$ cat src/rtl/spi_flash_pkg.sv
// rtl/spi_flash_pkg.sv - opcodes, state encoding and field widths shared by the SPI flash responder
package spi_flash_pkg;

    localparam logic [7:0] CMD_READ      = 8'h03;
    localparam logic [7:0] CMD_FAST_READ = 8'h0B;

    localparam int SPI_ADDR_BITS  = 24;
    localparam int SPI_DUMMY_BITS = 8;

    typedef enum logic [2:0] {
        ST_IDLE   = 3'd0,
        ST_CMD    = 3'd1,
        ST_ADDR   = 3'd2,
        ST_DUMMY  = 3'd3,
        ST_DATA   = 3'd4,
        ST_IGNORE = 3'd5
    } spi_state_e;

endpackage

$ cat src/rtl/spi_pin_sync.sv
// rtl/spi_pin_sync.sv - two-flop synchronizer for one SPI pin with rise/fall detection on the synchronized value
module spi_pin_sync (
    input  logic clk,
    input  logic reset_n,
    input  logic pin,
    output logic sync,
    output logic rise,
    output logic fall
);

    logic meta_q;
    logic sync_q;
    logic prev_q;

    always_ff @(posedge clk or negedge reset_n) begin
        if (!reset_n) begin
            meta_q <= 1'b0;
            sync_q <= 1'b0;
            prev_q <= 1'b0;
        end else begin
            meta_q <= pin;
            sync_q <= meta_q;
            prev_q <= sync_q;
        end
    end

    assign sync = sync_q;
    assign rise = sync_q & ~prev_q;
    assign fall = ~sync_q & prev_q;

endmodule

$ cat src/rtl/spi_flash_responder.sv
// rtl/spi_flash_responder.sv - SPI mode-0 READ responder streaming ROM bytes; SPI_FLASH_FAST_READ_EN adds 0Bh with dummy byte
module spi_flash_responder #(
    parameter int ADDR_W = 24
) (
    input  logic              clk,
    input  logic              reset_n,
    input  logic              spi_cs,
    input  logic              spi_sclk,
    input  logic              spi_mosi,
    output logic              spi_miso,
    output logic              spi_miso_oe,
    output logic              rom_rd,
    output logic [ADDR_W-1:0] rom_addr,
    input  logic [7:0]        rom_data,
    output logic              busy,
    output logic              cmd_err
);
    import spi_flash_pkg::*;

    spi_state_e  state;
    spi_state_e  state_nxt;

    logic        cs_s;
    logic        cs_rise;
    logic        cs_fall_unused;
    logic        sclk_s_unused;
    logic        sclk_rise;
    logic        sclk_fall;
    logic        mosi_s;
    logic        mosi_rise_unused;
    logic        mosi_fall_unused;

    logic [4:0]  bit_cnt;
    logic [22:0] shift_in;
    logic [23:0] addr_q;
    logic [7:0]  data_sh;
    logic [7:0]  hold;
    logic [2:0]  out_cnt;
    logic        started;
    logic        rd_d1;
    logic        dest_shift;
`ifdef SPI_FLASH_FAST_READ_EN
    logic        fast_q;
    logic        dummy_done;
`endif

    logic [7:0]  cmd_byte;
    logic [23:0] addr_new;
    logic [23:0] addr_inc;
    logic [23:0] fetch_addr;
    logic        leave;
    logic        cmd_done;
    logic        cmd_ok;
    logic        addr_done;
    logic        first_fetch;
    logic        enter_ignore;

    spi_pin_sync u_cs_sync (
        .clk     (clk),
        .reset_n (reset_n),
        .pin     (spi_cs),
        .sync    (cs_s),
        .rise    (cs_rise),
        .fall    (cs_fall_unused)
    );

    spi_pin_sync u_sclk_sync (
        .clk     (clk),
        .reset_n (reset_n),
        .pin     (spi_sclk),
        .sync    (sclk_s_unused),
        .rise    (sclk_rise),
        .fall    (sclk_fall)
    );

    spi_pin_sync u_mosi_sync (
        .clk     (clk),
        .reset_n (reset_n),
        .pin     (spi_mosi),
        .sync    (mosi_s),
        .rise    (mosi_rise_unused),
        .fall    (mosi_fall_unused)
    );

    // Shift register excludes the incoming bit, so opcode and address are complete in the same cycle as their last edge.
    assign cmd_byte     = {shift_in[6:0], mosi_s};
    assign addr_new     = {shift_in, mosi_s};
    assign addr_inc     = addr_q + 24'd1;
    assign leave        = (state != ST_IDLE) && !cs_s;
    assign cmd_done     = (state == ST_CMD) && sclk_rise && (bit_cnt == 5'd7);
    assign addr_done    = (state == ST_ADDR) && sclk_rise && (bit_cnt == 5'(SPI_ADDR_BITS - 1));
    assign enter_ignore = !leave && cmd_done && !cmd_ok;

`ifdef SPI_FLASH_FAST_READ_EN
    assign dummy_done  = (state == ST_DUMMY) && sclk_rise && (bit_cnt == 5'(SPI_DUMMY_BITS - 1));
    assign cmd_ok      = (cmd_byte == CMD_READ) || (cmd_byte == CMD_FAST_READ);
    assign first_fetch = !leave && ((addr_done && !fast_q) || dummy_done);
    assign fetch_addr  = dummy_done ? addr_q : addr_new;
`else
    assign cmd_ok      = (cmd_byte == CMD_READ);
    assign first_fetch = !leave && addr_done;
    assign fetch_addr  = addr_new;
`endif

    always_ff @(posedge clk or negedge reset_n) begin
        if (!reset_n) begin
            state <= ST_IDLE;
        end else begin
            state <= state_nxt;
        end
    end

    always_comb begin
        state_nxt = state;
        case (state)
            ST_IDLE:   if (cs_rise) state_nxt = ST_CMD;
            ST_CMD:    if (cmd_done) state_nxt = cmd_ok ? ST_ADDR : ST_IGNORE;
`ifdef SPI_FLASH_FAST_READ_EN
            ST_ADDR:   if (addr_done) state_nxt = fast_q ? ST_DUMMY : ST_DATA;
            ST_DUMMY:  if (dummy_done) state_nxt = ST_DATA;
`else
            ST_ADDR:   if (addr_done) state_nxt = ST_DATA;
`endif
            ST_DATA:   state_nxt = ST_DATA;
            ST_IGNORE: state_nxt = ST_IGNORE;
            default:   state_nxt = ST_IDLE;
        endcase
        if (leave) begin
            state_nxt = ST_IDLE;
        end
    end

    always_comb begin
        busy = (state != ST_IDLE);
    end

    always_ff @(posedge clk or negedge reset_n) begin
        if (!reset_n) begin
            spi_miso    <= 1'b0;
            spi_miso_oe <= 1'b0;
            rom_rd      <= 1'b0;
            rom_addr    <= '0;
            cmd_err     <= 1'b0;
            bit_cnt     <= '0;
            shift_in    <= '0;
            addr_q      <= '0;
            data_sh     <= '0;
            hold        <= '0;
            out_cnt     <= '0;
            started     <= 1'b0;
            rd_d1       <= 1'b0;
            dest_shift  <= 1'b0;
`ifdef SPI_FLASH_FAST_READ_EN
            fast_q      <= 1'b0;
`endif
        end else begin
            rom_rd  <= 1'b0;
            cmd_err <= enter_ignore;
            rd_d1   <= rom_rd;
            if (leave) begin
                // Dropping the returned byte of an in-flight read is what discards the prefetch.
                spi_miso    <= 1'b0;
                spi_miso_oe <= 1'b0;
                rd_d1       <= 1'b0;
                dest_shift  <= 1'b0;
                bit_cnt     <= '0;
                out_cnt     <= '0;
                started     <= 1'b0;
            end else begin
                case (state)
                    ST_IDLE: begin
                        if (cs_rise) bit_cnt <= '0;
                    end
                    ST_CMD, ST_ADDR: begin
                        if (sclk_rise) begin
                            shift_in <= {shift_in[21:0], mosi_s};
                            bit_cnt  <= (cmd_done || addr_done) ? 5'd0 : bit_cnt + 5'd1;
                        end
                    end
`ifdef SPI_FLASH_FAST_READ_EN
                    ST_DUMMY: begin
                        if (sclk_rise) bit_cnt <= dummy_done ? 5'd0 : bit_cnt + 5'd1;
                    end
`endif
                    ST_DATA: begin
                        if (rd_d1) begin
                            if (dest_shift) begin
                                data_sh    <= rom_data;
                                out_cnt    <= '0;
                                started    <= 1'b0;
                                dest_shift <= 1'b0;
                                rom_rd     <= 1'b1;
                                addr_q     <= addr_inc;
                                rom_addr   <= addr_inc[ADDR_W-1:0];
                            end else begin
                                hold <= rom_data;
                            end
                        end
                        if (sclk_fall) begin
                            out_cnt <= out_cnt + 3'd1;
                            started <= 1'b1;
                            // Byte boundary: the prefetched byte supplies bit 7 on this same edge.
                            if (started && (out_cnt == 3'd0)) begin
                                spi_miso <= hold[7];
                                data_sh  <= {hold[6:0], 1'b0};
                                rom_rd   <= 1'b1;
                                addr_q   <= addr_inc;
                                rom_addr <= addr_inc[ADDR_W-1:0];
                            end else begin
                                spi_miso <= data_sh[7];
                                data_sh  <= {data_sh[6:0], 1'b0};
                            end
                        end
                    end
                    default: ;
                endcase
`ifdef SPI_FLASH_FAST_READ_EN
                if (cmd_done) fast_q <= (cmd_byte == CMD_FAST_READ);
`endif
                if (addr_done) addr_q <= addr_new;
                if (first_fetch) begin
                    rom_rd      <= 1'b1;
                    rom_addr    <= fetch_addr[ADDR_W-1:0];
                    addr_q      <= fetch_addr;
                    spi_miso_oe <= 1'b1;
                    dest_shift  <= 1'b1;
                end
            end
        end
    end

endmodule

$ cat config.mk
export PLATFORM = asap7
export DESIGN_NAME = spi_flash_responder
export DESIGN_NICKNAME = d
export VERILOG_FILES = /design/src/rtl/spi_flash_pkg.sv /design/src/rtl/spi_pin_sync.sv /design/src/rtl/spi_flash_responder.sv
export SDC_FILE = /design/constraint.sdc
export NUM_CORES = 1
export LEC_CHECK = 0
export ABC_AREA = 1
export BUFFER_PORTS_ARGS = -buffer_cell BUFx2_ASAP7_75t_R
export CAP_MARGIN = 20
export CORE_MARGIN = 2.5
export CORE_UTILIZATION = 60
export CORNER = WC
export CTS_CLUSTER_DIAMETER = 10
export CTS_CLUSTER_SIZE = 24
export DETAILED_ROUTE_END_ITERATION = 7
export PLACE_DENSITY = 0.88
export SYNTH_ARGS = -nofsm -noshare
export SYNTH_HDL_FRONTEND = slang
export SYNTH_SLANG_ARGS = --single-unit
$ cat constraint.sdc
# times in ps, capacitances in fF
create_clock -name clk -period 720 [get_ports clk]
set_clock_uncertainty 15 [all_clocks]
set_input_delay 72 -clock clk [delete_from_list [all_inputs] [get_ports clk]]
set_output_delay 72 -clock clk [all_outputs]
set_load 1 [all_outputs]
== After elaboration in Yosys (flattened, before gate mapping) ==
Cells that the tools add are included.

* Bits in registers: 113
* Output and inout bits: 29

* Add/subtract/negate cells: 3
* Eq/ne operators: 11
* Muxes and demuxes: 56
* Bitwise operators: 8
* Reductions and logical operators: 39

{| class="wikitable"
|+ Operators with widths
! cell !! count
|-
| 24-bit two-way mux || 13
|-
| 8-bit two-way mux || 4
|-
| 3-bit two-way mux || 10
|-
| 24-bit by 1-bit adder with 24-bit output (second input constant) || 1
|-
| 1-bit two-way mux || 23
|-
| 3-bit nonzero test || 7
|-
| 5-bit two-way mux || 4
|-
| 3-bit one-hot mux with 5 select lines || 1
|-
| 3-bit != test (second input constant) || 4
|-
| 3-bit AND reduction || 4
|-
| 2-bit nonzero test || 6
|-
| 5-bit one-hot mux with 2 select lines || 1
|-
| 1-bit logical AND || 9
|-
| 8-bit by 2-bit == test with 1-bit output (second input constant) || 1
|-
| 2-bit AND reduction || 4
|-
| 4-bit AND reduction || 2
|-
| 3-bit == test (second input constant) || 2
|-
| 3-bit logical NOT || 2
|-
| 5-bit by 1-bit adder with 5-bit output (second input constant) || 1
|-
| 5-bit by 3-bit == test with 1-bit output (second input constant) || 1
|-
| 5-bit == test (second input constant) || 1
|-
| 1-bit NOT || 5
|-
| 3-bit by 1-bit adder with 3-bit output (second input constant) || 1
|-
| 1-bit bitwise AND || 3
|-
| 5 further kinds || 7
|}

== Logic depth before layout (Yosys ltp) ==
Gate-level depths: netlist of run 1.

* Depth in word-level cells: 9
* Mapped depth: 11

== Hierarchy ==
A second synthesis of run 1 with hierarchy kept.

* Cell total of the unflattened synthesis: 717
* Area, all modules: 98.765 um2

{| class="wikitable"
|+ Modules (own cells, without submodules)
! module !! times used !! cells each !! area each (um2) !! sequential area each (um2)
|-
| spi_flash_responder || 1 || 690 || 93.954 || 39.803
|-
| spi_pin_sync || 3 || 9 || 1.604 || 1.137
|}

== Worst setup path before layout of run 1 ==
OpenSTA, ideal clock, no wires.

* Kind: register -> register
* Start: register bit_cnt[0]
* End: register addr_q[14]
* Library setup time: 37.8 ps
* Arrival time: 448.0 ps
* Path slack: 219.1 ps
* Cell stages (with the launch flop): 9
* Period minus slack after synthesis: 500.9 ps
* Path through: DFFASRHQNx1 -> NOR2x1 -> AND3x1 -> AND2x4 -> NAND2x2 -> INVx2 -> BUFx3 -> NOR2x1 -> OAI21x1

* Word-level cells in the longest chain between the ends: 5
* Elaborated cells on any way between the ends: 7

{| class="wikitable"
|+ Ends and longest elaborated chain
! what !! line !! RTL
|-
| from (decl) || spi_flash_responder.sv:33 || <nowiki>logic [4:0] bit_cnt;</nowiki>
|-
| from (signal assigned) || spi_flash_responder.sv:177 || <nowiki>bit_cnt <= (cmd_done || addr_done) ? 5'd0 : bit_cnt + 5'd1;</nowiki>
|-
| 5-bit == test (*) || spi_flash_responder.sv:91 || <nowiki>assign addr_done = (state == ST_ADDR) && sclk_rise && (bit_cnt == 5'(SPI_ADDR_BITS - 1));</nowiki>
|-
| 1-bit logical AND (*) || spi_flash_responder.sv:91 ||
|-
| 1-bit logical AND || spi_flash_responder.sv:101 || <nowiki>assign first_fetch = !leave && addr_done;</nowiki>
|-
| 3-bit nonzero test (no line) || -- ||
|-
| 2-bit AND reduction (no line) || -- ||
|-
| to (signal assigned) || spi_flash_responder.sv:193 || <nowiki>addr_q <= addr_inc;</nowiki>
|-
| to (signal assigned) || spi_flash_responder.sv:207 || <nowiki>addr_q <= addr_inc;</nowiki>
|-
| to (signal assigned) || spi_flash_responder.sv:220 || <nowiki>if (addr_done) addr_q <= addr_new;</nowiki>
|-
| to (decl) || spi_flash_responder.sv:35 || <nowiki>logic [23:0] addr_q;</nowiki>
|}

Every way passes the cells marked *; elsewhere a longest branch is shown, timed or not.
A chain may end at the register's enable or synchronous reset.

== Worst setup path in the final report of run 1 ==
* Start: register bit_cnt[0]
* End: register addr_q[15]

Same word-level chain as after synthesis.

==> results of run 1 <==
==> report_power, final <==
part	switching (mW)	internal, mW
clock network	0.0648	0.100
registers	0.0269	0.149
logic	0.0948	0.0687
==> layer usage <==
| metal | vias up | part of all wire | track usage |
|---|---|---|---|
| M7 | - | 0 | 0 |
| M6 | 0 | 0 | 0 |
| M5 | 0 | 0.026 | 0.02017 |
| M4 | 45 | 0.12 | 0.02800 |
| M3 | 457 | 0.50 | 0.1495 |
| M2 | 3879 | 0.35 | 0.1673 |
| M1 | 2633 | - | - |
==> worst max-delay path, cell delays in order (launching register included) <==
cell	delay, ps
DFFASRHQNx1	107
NOR2x1	47
AND3x1	47
AND2x4	47
NAND2x2	22
BUFx2	106
NOR2x1	107
OR3x1	71
OAI21x1	15
==> sequential cells by signal (all words and copies together) (netlist names), 3 cells and up <==
name      cells
rom_addr     24
out_cnt       3
addr_q       24
bit_cnt       5
shift_in     23
data_sh       8
hold          8
state         3
==> final cells by class <==
cell class              count  area [sq um]  area share
tie cells                 113         4.943     0.04268
well taps                  94         2.741     0.02367
inverters                 121         5.409     0.04671
multi-input cells         479         49.27      0.4254
clock inverters            10        0.8894    0.007680
flip-flops and latches    113         42.84      0.3699
repair buffers             74         5.497     0.04746
clock buffers              22         4.228     0.03651
==> through the flow <==
stage | hold slack [ps] | std cells | cell area, sq um | power [mW]
after floorplan | 28.75 | 854 | 105.3 | 0.3168
after global placement | 52.67 | 973 | 109.2 | 0.3377
after detailed placement | 52.64 | 973 | 109.2 | 0.3402
after CTS | 5.866 | 1026 | 115.8 | 0.5077
after global routing | 5.729 | 1026 | 115.8 | 0.5245
final | 11.70 | 1026 | 115.8 | 0.5060
==> cells in the final DEF (no fill, tap or decap), types with 2 or more instances in the layout <==
cell type    synthesis  routed
AND3x1              21      21
NOR3x1               2       2
DFFASRHQNx1        113     113
INVx1              115     115
NAND2x2             11      11
AO21x1              53      53
NAND3x1             12      12
OAI21x1             61      61
OR4x1                2       2
AND4x1               8       8
OA21x2              31      31
BUFx2               16      72
NAND2x1             93      93
INVx2                5       5
OA211x2              7       7
XOR2x2               9       9
AOI21x1             45      45
INVx3                0       3
AOI22x1              6       6
TIEHIx1              1     113
INVx4                1       5
NOR2x1              79      79
AND2x2              11      11
OR3x1               12      12
BUFx10               0      19
OR2x2                4       4
BUFx5                1       2
OAI22x1              7       7
INVx5                0       2
==> final timing paths <==
kind                                                 start  cells after the start                      endpoint
worst max register to register      bit_cnt[0]$_DFFE_PN0P_                      8        addr_q[15]$_DFFE_PN0P_
worst min register to register  u_cs_sync.meta_q$_DFF_PN0_                      1      u_cs_sync.sync$_DFF_PN0_
min in group clk                                  spi_mosi                      4  u_mosi_sync.meta_q$_DFF_PN0_
max in group asynchronous                          reset_n                      4       shift_in[9]$_DFFE_PN0P_
worst max-delay path                bit_cnt[0]$_DFFE_PN0P_                      8        addr_q[15]$_DFFE_PN0P_
worst min-delay path                               reset_n                      3           hold[3]$_DFFE_PN0P_
==> what timing repair did <==
item / CTS / global route
hold buffers: 21 / 0
endpoints found under the hold margin: 93 / 0
setup buffers: 0 / 0
==> kinds of logic after synthesis <==
family | Yosys count | synth area share
flip-flops | 113 | 0.4267
AO/OA/AOI/OAI | 213 | 0.2318
other | 1 | 0.0004357
AND/OR/NAND/NOR | 257 | 0.2446
XOR/XNOR | 9 | 0.01438
buffers and inverters | 149 | 0.08206
==> run summary, run 1 <==
status -> completed
Worst Path Required -> 793 ps
Hold Fails Final Rpt -> 0
Sum Neg Setup Slack -> 0 ps
Num CTS Buffers -> 17
Die Y -> 17.93 um
final setup fails -> 0
Sinks on Clock Net -> 113
fin crit share -> 0.8760
Power Density -> 4369 nW/um^2
Leak -> 1203 nW
CTS tree -> built
Max Fclk -> 1.586 GHz
post-DR wirelength/cell -> 1.872 um
Tightest Pin Transition -> 217.6 ps
VDD IR max -> 1.772 mV
ANT nets after route -> 0
DR WL M3 -> 967 um
HPWL Detailed -> 1399 um
Post-Synthesis Cells -> 742
#FFs+latches synth -> 113
n_diodes -> 0
# port buffers -> 41
layout cell share with drive strength beyond 1 -> 0.2006
routed vias/inst -> 6.836
Clock Tree Buf Depth -> 2
H-tree depth -> 4
final WL -> 1921 um
Residual DRC -> 0
commonest cells in the netlist -> INVx1 (115), DFFASRHQNx1 (113), NAND2x1 (93)
nature of the critical path endpoint -> register
Setup WS pre-CTS -> 99.38 ps
Most used DFF post-synth -> DFFASRHQNx1
die area -> 321.6 sq um
FFs w/ async S/R, synth -> 1.000
Slew headroom -> 0.3200
post-cts repair resize count -> 0
first-pass GRT wire length -> 3166 um
Synth cell types -> 35
synth-to-layout area growth -> 15.37%
Syn Std Cell Area -> 100.4 sq um
effective utilization at floorplan -> 0.6155
Slew Limit Fails -> 0
Worst-Skew Late Latency -> 124 ps
CTS clk-pin slew, worst paths -> 21 ps
critical path class -> reg -> reg
area leader, netlist -> DFFASRHQNx1
ranking of synthesized cells by area -> DFFASRHQNx1 (43%), NAND2x1 (8.1%), OAI21x1 (7.1%)
gr ovfl total -> 0
initial DRC count -> 183
Critical Path Start Type -> register
Util after Layout -> 0.7101
Warnings, synthesis -> 1
fin crit period -> 630.7 ps
Fillers -> 839
Seq/Total Area, Yosys -> 0.4267
CORE AREA -> 163.1 sq um
M2 WL -> 679 um
GRT Total Usage -> 0.07487
maximum fanout along the worst path -> 26
CP arrival -> 703 ps
reg2reg setup slack -> 89 ps
nets -> 932
top-area cell type share of the netlist area -> 0.4267
max-cap check violation count -> 0
M4 WL -> 225 um
Root Buffer -> BUFx4
top-level port count -> 42
GPL Wtd Cong -> 0.5757
row count -> 47
via count -> 7,014
Setup WS post-layout -> 89.31 ps
most common cell in the netlist -> INVx1
Chip Width -> 17.93 um
largest net degree at the start of global routing -> 59
First-pass DRT Iterations -> 4
Mean Syn Cell Area -> 0.1353 sq um
HP Class -> in -> async
vias in the first global route -> 6,485
RSZ-0062 raised after global routing -> false
Power figures use the tool's default switching activity.
==> run 2: changes to the inputs <==
Settings changed: CORE_UTILIZATION 60 to 35, PLACE_DENSITY 0.88 to 0.61, SYNTH_HIERARCHICAL set to 1, SYNTH_MINIMUM_KEEP_SIZE set to 0.
==> run 2 against run 1 <==
Effect of this change:
- via count is 7.1% lower
- critical path type unchanged
- combinational power is 26% lower
- cell area is 1.9% lower
- critical endpoint is now rom_addr[6]$_DFFE_PN0P_
- clock-buffer cell count is 4 higher
- register-to-register slack worse by 9.9 ps
- area after synthesis is 2.4% lower
- non-clock buffer count is 3 lower
- hold slack worse by 6.1 ps
- core utilization is 30 points lower
- global-route usage is 2.5 points lower
- first-iteration DRC count is 37% lower
==> run summary, run 2 <==
vias in the first global route -> 5,906
HPWL Detailed -> 1372 um
effective utilization at floorplan -> 0.3564
CORE AREA -> 274.8 sq um
worst reg2reg path depth -> 9
Hold-fix buffers, CTS -> 24
Worst Path Required -> 795 ps
GR peak layer -> M2
Mean Syn Cell Area -> 0.1376 sq um
top-level port count -> 42
post-DR wirelength/cell -> 1.897 um
die area -> 472.1 sq um
Slew headroom -> 0.09810
VDD IR max -> 2.091 mV
# port buffers -> 41
initial DRC count -> 115
GPL Wtd Cong -> 0.5252
Die Y -> 21.73 um
Hold Fails Final Rpt -> 0
fin crit share -> 0.8897
maximum fanout along the worst path -> 24
Syn Std Cell Area -> 97.95 sq um
Seq pwr share -> 0.346
GR Util M3 -> 0.09460
CTS tree -> built
Tightest Pin Transition -> 288.6 ps
Critical Path Start Type -> register
Num CTS Buffers -> 17
Combinational Power Share -> 0.272
layout cell share with drive strength beyond 1 -> 0.2284
M2 GRT Util -> 0.1222
n_diodes -> 0
placed inst area -> 106.5 sq um
Slew Limit Fails -> 0
final WL -> 1925 um
H-tree depth -> 4
via count -> 6,518
Fillers -> 1,458
first-pass GRT wire length -> 3115 um
ANT nets after route -> 0
nature of the critical path endpoint -> register
FF+latch area -> 42.84 sq um
Worst-Skew Late Latency -> 124 ps
max-cap check violation count -> 0
Clock Tree Buf Depth -> 2
synth-to-layout area growth -> 15.99%
CP arrival -> 715 ps
Warnings, synthesis -> 35
routed vias/inst -> 6.422
critical path class -> reg -> reg
largest net degree at the start of global routing -> 74
final setup fails -> 0
clock network power share -> 0.383
CTS clk-pin slew, worst paths -> 21 ps
Chip Width -> 21.73 um
Post-Synthesis Cells -> 712
nets -> 893
row count -> 61
Design Area, Final -> 113.6 sq um
setup bufs post-CTS -> 0
M4 global-route usage -> 0.01794
Largest regs -> addr_q x24, rom_addr x24, shift_in x23
Root Buffer -> BUFx4
Residual DRC -> 0
fin crit period -> 640.5 ps
Leak -> 1186 nW
gr ovfl total -> 0
P_sw -> 155.8 uW
Max Fclk -> 1.561 GHz
Sinks on Clock Net -> 113
Sw Share -> 0.3479
most frequent cells in the layout -> DFFASRHQNx1 (113), TIEHIx1 (113), INVx1 (94), NAND2x1 (88), NOR2x1 (73)
Util after Layout -> 0.4134
Sum Neg Setup Slack -> 0 ps
multi-input logic area -> 46.55 sq um
status -> completed
GRT Total Usage -> 0.05036
First-pass DRT Iterations -> 4
Internal -> 291.0 uW
HP Class -> in -> async
hold_ws -> 5.636 ps
RSZ-0062 raised after global routing -> false
Power Density -> 3943 nW/um^2
==> run 2: worst paths after layout <==
kind,slack (ps),startpoint,end
setup / recovery,79,state[1]$_DFFE_PN0P_,rom_addr[6]$_DFFE_PN0P_
hold / removal,6,reset_n,rom_addr[16]$_DFFE_PN0P_
setup reg to reg,79,state[1]$_DFFE_PN0P_,rom_addr[6]$_DFFE_PN0P_
hold reg to reg,49,u_sclk_sync/meta_q$_DFF_PN0_,u_sclk_sync/sync$_DFF_PN0_
max in group asynchronous,549,reset_n,bit_cnt[0]$_DFFE_PN0P_
min in group clk,11,spi_mosi,u_mosi_sync/meta_q$_DFF_PN0_
==> run 2: critical path, cell delays in order (launching register included) <==
cell	delay, ps
DFFASRHQNx1	111
INVx2	22
OR3x1	73
NAND2x2	65
NAND3x2	48
NAND2x2	83
INVx3	96
NAND2x1	45
OAI21x1	23
INVx1	16
==> run 2: through the flow <==
| stage | cells | setup WS (ps) | power (mW) |
|---|---|---|---|
| after floorplan | 821 | 248.5 | 0.2641 |
| after global routing | 1015 | 45.41 | 0.4663 |
| after global placement | 959 | 97.79 | 0.2770 |
| after detailed placement | 959 | 83.81 | 0.2773 |
| after CTS | 1015 | 83.04 | 0.4510 |
| final | 1015 | 79.45 | 0.4480 |
==> run 2: power by group through the flow <==
stage | clock, mW | combinational (mW) | sequential [mW]
2_1_floorplan | 0 | 0.112 | 0.152
3_3_place_gp | 0 | 0.120 | 0.157
3_5_place_dp | 0 | 0.120 | 0.157
4_1_cts | 0.173 | 0.123 | 0.155
5_1_grt | 0.180 | 0.130 | 0.157
6_report | 0.172 | 0.122 | 0.155
==> run 2: layout make-up <==
class,instances,share of cell area
Multi-Input combinational cell,456,0.4098
Sequential cell,113,0.3771
Timing Repair Buffer,71,0.04761
Inverter,108,0.04440
Tie cell,113,0.04351
Clock buffer,26,0.04209
Tap cell,122,0.03131
Clock inverter,6,0.004235
==> run 2: metal layers <==
layer  routed length [um]  vias up
M7                      0        -
M6                      0        0
M5                     28        0
M4                    136       37
M3                    925      230
M2                    836     3731
M1                      -     2520
